<file path="config.mk">
export PLATFORM = ihp-sg13g2
export DESIGN_NAME = trace_dispatcher
export DESIGN_NICKNAME = d
export VERILOG_FILES = /design/src/rtl/trace_dispatcher.sv
export SDC_FILE = /design/constraint.sdc
export NUM_CORES = 1
export LEC_CHECK = 0
export ABC_AREA = 1
export BUFFER_PORTS_ARGS = -buffer_cell sg13g2_buf_2
export CORE_AREA = 18 18 584 474
export CTS_CLUSTER_DIAMETER = 150
export CTS_CLUSTER_SIZE = 4
export DETAILED_ROUTE_END_ITERATION = 6
export DIE_AREA = 0 0 602 492
export HOLD_SLACK_MARGIN = 0.03
export PLACE_DENSITY_LB_ADDON = 0.12
export SLEW_MARGIN = 20
export SYNTH_ARGS = -nofsm -noshare
export SYNTH_HDL_FRONTEND = slang
export SYNTH_SLANG_ARGS = --single-unit
export TNS_END_PERCENT = 30
</file>
<file path="constraint.sdc">
create_clock -name clk -period 2.9 [get_ports clk]
set_input_delay 0 -clock clk [delete_from_list [all_inputs] [get_ports clk]]
set_output_delay 0 -clock clk [all_outputs]
set_load 0.005 [all_outputs]
</file>
<file path="src/rtl/trace_dispatcher.sv">
// trace_dispatcher
//
// Buffers timestamped memory requests (time, op, address) from the trace
// front end in a DEPTH-entry FIFO. Each request is released downstream on a
// valid/ready handshake once the free-running cycle counter has reached its
// timestamp. When the head is still waiting, fast_fwd lets the counter jump
// straight to the head timestamp so idle stretches of the trace cost one cycle.
//
// Ports
//   clk, rst_n        clock, asynchronous active-low reset
//   in_valid/in_ready request handshake from the trace front end
//   in_time/op/address  incoming request fields
//   out_valid/out_ready request handshake to the controller queue
//   out_op/address/time head request fields (read 0 while empty)
//   fast_fwd          allow skipping idle cycles up to the head timestamp
//   clock_count       current cycle counter (saturating)
//   state             head status: 0 EMPTY, 1 WAITING, 2 READY
//   fill              occupied entries
//   order_err         sticky: a timestamp below the previous accepted one arrived
//   late_count        saturating count of READY cycles with out_ready low
module trace_dispatcher #(
    parameter int ADDRESS_WIDTH = 33,
    parameter int OP_WIDTH      = 2,
    parameter int TIME_WIDTH    = 32,
    parameter int DEPTH         = 16
) (
    input  logic                        clk,
    input  logic                        rst_n,
    input  logic                        in_valid,
    output logic                        in_ready,
    input  logic [TIME_WIDTH-1:0]       in_time,
    input  logic [OP_WIDTH-1:0]         in_op,
    input  logic [ADDRESS_WIDTH-1:0]    in_address,
    output logic                        out_valid,
    input  logic                        out_ready,
    output logic [OP_WIDTH-1:0]         out_op,
    output logic [ADDRESS_WIDTH-1:0]    out_address,
    output logic [TIME_WIDTH-1:0]       out_time,
    input  logic                        fast_fwd,
    output logic [TIME_WIDTH-1:0]       clock_count,
    output logic [1:0]                  state,
    output logic [$clog2(DEPTH+1)-1:0]  fill,
    output logic                        order_err,
    output logic [15:0]                 late_count
);

    localparam int PTR_W  = $clog2(DEPTH);
    localparam int FILL_W = $clog2(DEPTH+1);

    typedef enum logic [1:0] {
        ST_EMPTY   = 2'd0,
        ST_WAITING = 2'd1,
        ST_READY   = 2'd2
    } state_t;

    // Entry storage; no reset needed since fill gates every read.
    logic [TIME_WIDTH-1:0]    mem_time [DEPTH];
    logic [OP_WIDTH-1:0]      mem_op   [DEPTH];
    logic [ADDRESS_WIDTH-1:0] mem_addr [DEPTH];

    logic [PTR_W-1:0]      wr_ptr_reg;
    logic [PTR_W-1:0]      rd_ptr_reg;
    logic [FILL_W-1:0]     fill_reg;
    logic [FILL_W-1:0]     fill_next;
    logic [TIME_WIDTH-1:0] clock_reg;
    logic [TIME_WIDTH-1:0] clock_next;
    logic [TIME_WIDTH-1:0] last_time_reg;
    logic                  order_err_reg;
    logic [15:0]           late_reg;

    logic                  not_empty;
    logic [TIME_WIDTH-1:0] head_time;
    state_t                head_state;
    logic                  push;
    logic                  pop;

    assign not_empty = (fill_reg != '0);
    assign head_time = mem_time[rd_ptr_reg];

    // Head status is a pure decode of registered state: no fall-through, so a
    // freshly pushed entry is only seen from the following cycle.
    always_comb begin
        head_state = ST_EMPTY;
        if (not_empty) begin
            if (head_time > clock_reg) begin
                head_state = ST_WAITING;
            end else begin
                head_state = ST_READY;
            end
        end
    end

    assign in_ready  = (fill_reg != FILL_W'(DEPTH));
    assign out_valid = (head_state == ST_READY);
    assign push      = in_valid && in_ready;
    assign pop       = out_valid && out_ready;

    // Masking with not_empty makes the data outputs read 0 out of reset.
    assign out_time    = not_empty ? head_time              : '0;
    assign out_op      = not_empty ? mem_op[rd_ptr_reg]     : '0;
    assign out_address = not_empty ? mem_addr[rd_ptr_reg]   : '0;

    assign state       = head_state;
    assign fill        = fill_reg;
    assign clock_count = clock_reg;
    assign order_err   = order_err_reg;
    assign late_count  = late_reg;

    always_comb begin
        fill_next = fill_reg;
        case ({push, pop})
            2'b10:   fill_next = fill_reg + FILL_W'(1);
            2'b01:   fill_next = fill_reg - FILL_W'(1);
            default: fill_next = fill_reg;
        endcase
    end

    // Fast-forward only ever moves the counter forwards, because WAITING
    // implies head_time > clock_reg.
    always_comb begin
        clock_next = clock_reg;
        if ((head_state == ST_WAITING) && fast_fwd) begin
            clock_next = head_time;
        end else if (clock_reg != '1) begin
            clock_next = clock_reg + TIME_WIDTH'(1);
        end
    end

    always_ff @(posedge clk) begin
        if (push) begin
            mem_time[wr_ptr_reg] <= in_time;
            mem_op[wr_ptr_reg]   <= in_op;
            mem_addr[wr_ptr_reg] <= in_address;
        end
    end

    always_ff @(posedge clk or negedge rst_n) begin
        if (!rst_n) begin
            wr_ptr_reg    <= '0;
            rd_ptr_reg    <= '0;
            fill_reg      <= '0;
            clock_reg     <= '0;
            last_time_reg <= '0;
            order_err_reg <= 1'b0;
            late_reg      <= '0;
        end else begin
            fill_reg  <= fill_next;
            clock_reg <= clock_next;
            // DEPTH is a power of two, so natural pointer overflow wraps.
            if (push) begin
                wr_ptr_reg    <= wr_ptr_reg + PTR_W'(1);
                last_time_reg <= in_time;
                if (in_time < last_time_reg) begin
                    order_err_reg <= 1'b1;
                end
            end
            if (pop) begin
                rd_ptr_reg <= rd_ptr_reg + PTR_W'(1);
            end
            if ((head_state == ST_READY) && !out_ready && (late_reg != 16'hFFFF)) begin
                late_reg <= late_reg + 16'd1;
            end
        end
    end

endmodule
</file>
==> impl_metrics.yaml, run 1 <==
run_status:
  status: "finished, violations left"
  violations: "fanout limit, setup timing"
yosys:
  synth_ff_type: "dfrbpq_1"
  syn_inst: 6556
  synthTopCellsByArea: "dfrbpq_1 (56%), nand2_1 (11%), o21ai_1 (10%)"
  syn_area_um2: 102000
  avgSynthCellArea_um2: 15.5
  yosys.cell_count.top_type: "nand2_1"
  synth.distinct_cells: 33
  synth_top_area_cell: "dfrbpq_1"
  ys_seq_elements: 1166
  synth.yosys.seq_area_share: 0.561
  yosysWarnings: 1
  yosys-top-cells-count: "nand2_1 (1,591), o21ai_1 (1,168), dfrbpq_1 (1,166)"
  yosysTopAreaCellShare: 0.561
final_layout:
  fin_nets: 8941
  regMostFlops: "mem_addr"
  fin_util: 0.536
  top_regs: "mem_addr (528), mem_time (512)"
  diodes: 0
  nFillCells: 14300
  drive_gt1_frac: 0.114
  largest_reg_flops: 528
  syn_to_final_growth_pct: 34.9
  fin_cells: 8896
timing:
  slew_headroom: 0.717
  slew_viol_final: 0
  worst_slew_pin_slew_ns: 0.709
  period_share: 1.00
  rsz0062_at_grt: "yes"
  fin_crit_ns: 2.91
  hold_violations: 0
  drv_fanout: 1
  fin_ws_ns: -0.00888
  finalClockSkew_ns: 0.0147
  hold-worst-slack_ns: 0.157
  finalSetupViolations: 2
  fmax_mhz: 344
cts:
  root_buffer: "buf_16"
  clock_sinks: 1166
  numCtsBuffers: 373
  htreeDepth: 6
  clkTransAtPathRegs_ns: 0.02
  clock_path_buffers: 4
  worstSkewPairLatency_ns: 0.44
  tritoncts: "built"
pwr:
  powerDensity_nw_per_um2: 591
  total_leakage_power_nw: 8430
  peakVddDrop_mv: 17.2
  power_w: 0.0811
grt:
  antenna_found_initial: 3
  grt-ovfl-total: 0
  grt_pass1_wl_um: 384000
  grt.total_usage: 0.111
  grt_pass1_vias: 51800
  grt_max_degree: 17
drt:
  dr.pass1.iters: 7
  vias: 50600
  drcViolationCount: 0
  wire_per_inst_um: 29.4
  drt_iter0_drc: 2345
  postRouteAntennaNets: 0
  avgViaCountPerCell: 5.68
  routed_wl_um: 262000
critical_path:
  worst_path_largest_cell_delay_ns: 0.20
  start_kind: "register"
  crit_slowest_cell: "dfrbpq_2"
  critPathTopFamily: "simple AND/OR/NAND/NOR gates"
  crit_buf_inv: 9
  crit_required_ns: 3.21
  worst-setup-path-type: "register to register"
  end_kind: "register"
  cp_max_fo: 7
  critPathArrivalTime_ns: 3.22
  rrSetupSlack_ns: -0.009
die:
  core_area_um2: 256000
  fp.dieW_um: 602
  die_area_um2: 296000
  start_util: 0.397
  num_rows: 120
  io_pins: 197
  taps: 0
  die_y_um: 492
placement:
  dp_cells: 8339
  globalplace.congestion: 0.502
  place_hpwl_um: 197000
  io_buffers: 196
  pre_cts_slack_ns: -0.445
run:
  cap_violations: 0
hold_path:
  hold_path_class: "input pin to register"
## layer usage
layer | part of all wire | vias up | track usage | wire length [µm]
Metal2 | 0.48 | 23400 | 0.241 | 126000
Metal4 | 0.026 | 17 | 0.00288 | 6730
Metal1 | - | 26300 | - | -
Metal5 | 0.0012 | - | 0.000272 | 305
Metal3 | 0.49 | 855 | 0.201 | 128000
## report_power, final
group	switching, W	internal, W
Combinational	0.0118	0.00851
Sequential	0.00236	0.0313
Clock	0.00713	0.0200
Total	0.0213	0.0598
## cell type report
class	count	area (µm²)	share of cell area
clock buffer	401	18200	0.132
tie	1072	7780	0.0566
multi-input combinational	4583	39200	0.286
inverter	226	1280	0.00931
timing repair buffer	1447	13800	0.100
clock inverter	1	7.26	0.0000528
sequential	1166	57100	0.416
## stage by stage
| step | area (µm²) | TNS [ns] |
|---|---|---|
| 2_1_floorplan | 110000 | 0 |
| 3_5_place_dp | 116000 | -20.20 |
| 4_1_cts | 136000 | 0 |
| 3_3_place_gp | 116000 | -18.48 |
| 5_1_grt | 137000 | -7.35 |
| 6_report | 137000 | -0.00928 |
## path summary, 6_finish.rpt
check                                start          endpoint  cells past startpoint
min in group asynchronous            rst_n   clock_count[10]                      2
setup reg to reg             rd_ptr_reg[0]           fill[4]                     28
hold reg to reg            mem_addr[8][25]   mem_addr[8][25]                      2
setup / recovery             rd_ptr_reg[0]           fill[4]                     28
hold / removal              in_address[18]  mem_addr[15][18]                      4
max in group asynchronous            rst_n  last_time_reg[3]                      5
## cells by family after synthesis
group | count (synthesis) | share of synthesized area
mux | 1 | 0.000178
flops | 1166 | 0.561
simple gates | 2978 | 0.236
compound gates | 1574 | 0.141
other cells | 1 | 0.0000712
buf+inv | 806 | 0.0575
xor+xnor | 30 | 0.00427
## placed cells by master (no fill, tap or decap), types with 215 or more instances in the layout
cell      instances
nand3_1         665
tiehi          1072
dfrbpq_1       1162
buf_1           896
inv_1           215
buf_2           328
nand2_1        1547
buf_16          410
nand2b_1        472
a21oi_1         338
o21ai_1        1168
## worst reg2reg max path: cells and delay by family, from the launching register on
kind                      cells  stage delay [ns]
buffers and inverters         9             0.90
xor gates and xnor gates      1             0.10
DFF                           1             0.20
and+or+nand+nor              15             1.30
AOI/OAI and AO/OA             3             0.26
## what timing repair did
item / CTS / global route
resized for setup: 84 / 166
hold endpoints to repair: 588 / 0
hold buffers: 73 / 0
setup endpoints to repair: 70 / 70
pin swaps: 10 / 54
setup buffers: 45 / 48
Note: power is estimated with default switching activity, not from simulation.
==> run 2, diff against run 1 <==
CTS_BUF_LIST = sg13g2_buf_8 sg13g2_buf_16   (was unset)
MAX_ROUTING_LAYER = Metal4   (was unset)
==> run 2 against run 1 <==
The flow still finishes with violations (fanout limit, setup timing). Sequential power about the same. Power hardly changed. Combinational power about the same. Die area did not move. Global-route usage increased by 4.2 points. Worst setup slack got worse by 0.066 ns. Via count shrank 0.28%. Clock power hardly changed. Cell count hardly changed. Sequential cell count unchanged.
==> impl_metrics.yaml, run 2 (synthesis results as in run 1) <==
cts:
  root_buffer: "buf_16"
  tritoncts: "built"
  worstSkewPairLatency_ns: 0.45
  clock_sinks: 1166
  clock_path_buffers: 4
  numCtsBuffers: 373
  clkTransAtPathRegs_ns: 0.02
  htreeDepth: 6
critical_path:
  cp_max_fo: 8
  crit_buf_inv: 6
  critPathArrivalTime_ns: 3.29
  critical_path.cell_chain: "buf_2, buf_2, buf_2, a21oi_1, nand3_1, nand3_1, buf_2, nand3_1, o21ai_1, nor2_2, nand2_1, nor2_1, nand2_2, nor2b_2, nand4_1, nand2_2, nand4_1, buf_2, nand2_1, a21oi_1, buf_1, o21ai_1, nand2_1, xnor2_1"
  r2r_start: "rd_ptr_reg[2]"
  critPathTopFamily: "simple AND/OR/NAND/NOR gates"
  timing.rr.end: "fill[4]"
  end_kind: "register"
  r2r_cells: 24
  rrSetupSlack_ns: -0.07
  path_common_cell: "buf_2"
  crit_required_ns: 3.21
  critical_path_cell_count: 24
  crit_start: "rd_ptr_reg[2]"
  crit_slowest_cell: "dfrbpq_2"
  start_kind: "register"
  worst_path_largest_cell_delay_ns: 0.24
  worst-setup-path-type: "register to register"
final_layout:
  regMostFlops: "mem_addr"
  syn_to_final_growth_pct: 34.8
  final_common_cell: "nand2_1"
  nFillCells: 14300
  final_cell_mix: "nand2_1 (1,546), o21ai_1 (1,168), dfrbpq_1 (1,162), tiehi (1,072), buf_1 (894)"
  largest_reg_flops: 528
  drive_gt1_frac: 0.114
  top_regs: "mem_addr (528), mem_time (512)"
  fin_nets: 8938
  fin_cells: 8894
drt:
  routed_wl_um: 262000
  drt_iter0_drc: 2129
  drcViolationCount: 0
  dr.pass1.iters: 5
  wire_per_inst_um: 29.4
  vias: 50400
  postRouteAntennaNets: 0
  avgViaCountPerCell: 5.67
placement:
  dp_cells: 8339
  io_buffers: 196
  globalplace.congestion: 0.622
  place_hpwl_um: 197000
timing:
  fin_crit_ns: 2.97
  slew_headroom: 0.694
  hold-worst-slack_ns: 0.154
  rsz0062_at_grt: "yes"
  fmax_mhz: 336
  finalSetupViolations: 5
  hold_violations: 0
  drv_fanout: 1
  finalClockSkew_ns: 0.0134
  period_share: 1.03
  worst_slew_pin_slew_ns: 0.767
  slew_viol_final: 0
  fin_ws_ns: -0.0746
die:
  num_rows: 120
  die_area_um2: 296000
  start_util: 0.397
  fp.dieW_um: 602
  core_area_um2: 256000
  taps: 0
  die_y_um: 492
  io_pins: 197
grt:
  grt_pass1_wl_um: 385000
  grt-ovfl-total: 0
  grt_pass1_vias: 52200
  antenna_found_initial: 2
  grt_max_degree: 17
  grt.total_usage: 0.152
pwr:
  total_leakage_power_nw: 8430
  powerDensity_nw_per_um2: 591
  peakVddDrop_mv: 16.2
hold_path:
  hold_path_class: "input pin to register"
  min_to: "mem_addr[15][18]"
  hp-start: "in_address[18]"
  whs_path_depth: 4
run_status:
  status: "finished, violations left"
  violations: "fanout limit, setup timing"
run:
  cap_violations: 0
[run 2: layout make-up]
type	instances	area, µm²	share of cell area
Sequential cell	1166	57100	0.416
Multi-Input combinational cell	4583	39200	0.286
Clock buffer	401	18200	0.132
Timing Repair Buffer	1444	13700	0.100
Tie cell	1072	7780	0.0566
Inverter	226	1280	0.00930
Clock inverter	1	7.26	0.0000528
Antenna cell	1	5.44	0.0000396
[run 2: worst reg2reg max path, stage delays in order, from the launching register on]
cell and delay [ns]:
dfrbpq_2 0.24, buf_2 0.17, buf_2 0.22, buf_2 0.21
a21oi_1 0.06, nand3_1 0.05, nand3_1 0.18, buf_2 0.14
nand3_1 0.05, o21ai_1 0.10, nor2_2 0.09, nand2_1 0.06
nor2_1 0.08, nand2_2 0.06, nor2b_2 0.11, nand4_1 0.19
nand2_2 0.12, nand4_1 0.10, buf_2 0.12, nand2_1 0.05
a21oi_1 0.07, buf_1 0.09, o21ai_1 0.11, nand2_1 0.08
xnor2_1 0.10
[run 2: report_power, final]
group          switching (W)  internal, W
Sequential           0.00236       0.0313
Clock                0.00713       0.0200
Combinational         0.0118      0.00850
[run 2: per-layer routing]
layer   track usage  wire, µm  vias to the layer above
Metal3        0.201    128000                      761
Metal5            -         0                        -
Metal2        0.242    128000                    23400
Metal4      0.00289      5810                        0
Metal1            -         -                    26300
[run 2: how the worst max path moves through the flow]
stage	slack (ns)	end
global route	-0.20	clock_count[1]
finish	-0.07	fill[4]
CTS	0.0009	state[1]
floorplan	0.24	clock_count[1]
detailed placement	-0.45	clock_count[0]
global placement	-0.42	fill[4]
[run 2: what timing repair did]
action	4_1_cts	5_1_grt
gates resized for setup	84	162
gates cloned	0	0
pin swaps	10	54
endpoints found under the setup margin	70	70
setup buffers	45	44
hold buffers	73	0
endpoints found under the hold margin	588	0
[run 2: through the flow]
stage          worst slack [ns]  total power, W  area, µm²  utilization  setup TNS, ns
6_report                -0.0746          0.0811     137000        0.536         -0.177
5_1_grt                  -0.204          0.0848     137000        0.536          -7.43
4_1_cts                0.000926          0.0806     136000        0.531              0
3_5_place_dp             -0.445          0.0528     116000        0.453         -20.20
3_3_place_gp             -0.418          0.0525     116000        0.453         -18.48
2_1_floorplan             0.243          0.0444     110000            -              0
==> run 3, diff against run 2 <==
MAX_ROUTING_LAYER = unset   (was Metal4)
clock period = 2.45 ns   (was 2.9 ns; I/O delays follow)
==> run 3 against run 2 <==
The flow still finishes with violations (fanout limit, setup timing). Critical endpoint is now fill[2]. Combinational power grew 25%. Critical path depth grew 3. Via count grew 1.4%. Global-route usage shrank 4.0 points. Cell area grew 2.1%. Clock power grew 18%. Register-to-register slack lost 0.29 ns. Hold slack gained 0.00057 ns.
==> impl_metrics.yaml, run 3 (synthesis results as in run 1) <==
timing:
  rsz0062_at_grt: "yes"
  hold-worst-slack_ns: 0.155
  hold_violations: 0
  slew_viol_final: 0
  drv_fanout: 1
  fin_crit_ns: 2.82
  finalClockSkew_ns: 0.0182
  fmax_mhz: 355
  slew_headroom: 0.803
  worst_slew_pin_slew_ns: 0.495
  tns_ns: -15.97
  fin_ws_ns: -0.366
  period_share: 1.15
  finalSetupViolations: 61
critical_path:
  path_common_cell: "nand2_2"
  critPathTopFamily: "simple AND/OR/NAND/NOR gates"
  crit_end: "fill[2]"
  r2r_start: "rd_ptr_reg[0]"
  timing.rr.end: "fill[2]"
  critical_path_cell_count: 27
  crit_start: "rd_ptr_reg[0]"
  start_kind: "register"
  r2r_cells: 27
  critPathArrivalTime_ns: 3.14
  cp_max_fo: 8
  crit_buf_inv: 9
  worst-setup-path-type: "register to register"
  crit_slowest_cell: "dfrbpq_2"
  crit_required_ns: 2.77
  end_kind: "register"
  rrSetupSlack_ns: -0.37
  worst_path_largest_cell_delay_ns: 0.26
final_layout:
  fin_nets: 9133
  fin_cells: 9090
  final_cell_mix: "nand2_1 (1,538), o21ai_1 (1,168), dfrbpq_1 (1,160), tiehi (1,072), buf_1 (944)"
  syn_to_final_growth_pct: 37.7
  final_common_cell: "nand2_1"
  stdcell_area_um2: 140000
  regMostFlops: "mem_addr"
  drive_gt1_frac: 0.132
  largest_reg_flops: 528
  diodes: 0
  top_regs: "mem_addr (528), mem_time (512)"
run_status:
  violations: "fanout limit, setup timing"
  status: "finished, violations left"
cts:
  tritoncts: "built"
  clock_path_buffers: 4
  clock_sinks: 1166
  clkTransAtPathRegs_ns: 0.02
  root_buffer: "buf_16"
  numCtsBuffers: 373
  htreeDepth: 6
  worstSkewPairLatency_ns: 0.45
drt:
  drt_iter0_drc: 2374
  wire_per_inst_um: 29.1
  postRouteAntennaNets: 0
  routed_wl_um: 264000
  vias: 51100
  dr.pass1.iters: 5
  avgViaCountPerCell: 5.63
  drcViolationCount: 0
die:
  io_pins: 197
  die_y_um: 492
  start_util: 0.397
  fp.dieW_um: 602
  num_rows: 120
  taps: 0
  core_area_um2: 256000
  die_area_um2: 296000
placement:
  io_buffers: 196
  place_hpwl_um: 200000
  globalplace.congestion: 0.499
  dp_cells: 8520
  place_area_um2: 118000
pwr:
  total_leakage_power_nw: 8310
  powerDensity_nw_per_um2: 695
  peakVddDrop_mv: 16.0
grt:
  grt_max_degree: 17
  grt.total_usage: 0.113
  antenna_found_initial: 0
  grt_pass1_wl_um: 391000
  grt-ovfl-total: 0
  grt_pass1_vias: 52800
run:
  cap_violations: 0
hold_path:
  hold_path_class: "input pin to register"
-- run 3: what timing repair did --
action	CTS	global route
resized for setup	245	159
setup endpoints to repair	106	114
hold buffers	79	1
cloned	0	0
pin swaps	33	53
endpoints found under the hold margin	625	1
setup buffers	82	20
-- run 3: worst register-to-register path, stage delays in order (launching register included) --
cell,delay (ns)
dfrbpq_2,0.26
nor2_2,0.07
buf_8,0.10
buf_16,0.09
buf_16,0.08
buf_2,0.08
a21oi_2,0.07
nand3_1,0.09
nand3_1,0.07
nand2_1,0.08
nand2_1,0.06
nand2_2,0.07
nor2_2,0.08
nand2_2,0.09
nor3_2,0.12
buf_8,0.11
nor2b_2,0.14
nand4_1,0.15
buf_1,0.10
nand2_2,0.06
nand4_1,0.10
buf_2,0.12
buf_2,0.08
nand2b_2,0.12
buf_1,0.10
nand2_2,0.03
xnor2_1,0.09
a21oi_1,0.07
-- run 3: power breakdown --
group          internal [W]  switching [W]
Combinational        0.0112         0.0143
Sequential           0.0370        0.00286
Clock                0.0237        0.00848
-- run 3: final cells by class --
type / instances / area (µm²)
multi-input cells: 4583 / 39500
tie cells: 1072 / 7780
flip-flops and latches: 1166 / 57100
fillers: 14100 / 116000
inverters: 226 / 1280
repair buffers: 1639 / 16500
clock buffers: 401 / 18200
clock inverters: 3 / 18.1
-- run 3: stage by stage --
stage	total power [W]	util	setup WS, ns
global route	0.102	0.547	-0.543
floorplan	0.0525	-	-0.170
finish	0.0975	0.547	-0.366
global placement	0.0633	0.461	-0.745
detailed placement	0.0637	0.461	-1.17
CTS	0.0970	0.543	-0.322
-- run 3: worst min-delay path by stage --
stage | start | endpoint | slack (ns) | cells after the start
after floorplan | rst_n | clock_count[10] | 0.1 | 0
after global placement | in_address[11] | mem_addr[11][11] | 0.19 | 3
after detailed placement | in_address[11] | mem_addr[11][11] | 0.19 | 3
after CTS | in_address[5] | mem_addr[14][5] | 0.03 | 4
after global routing | in_address[4] | mem_addr[15][4] | 0.03 | 4
final | in_address[17] | mem_addr[10][17] | 0.15 | 4
-- run 3: routing by layer --
layer | track usage | vias up | wire, µm
Metal1 | - | 26600 | -
Metal2 | 0.244 | 23800 | 128000
Metal3 | 0.208 | 711 | 132000
Metal4 | 0.00133 | 4 | 5310
Metal5 | 0 | - | 9
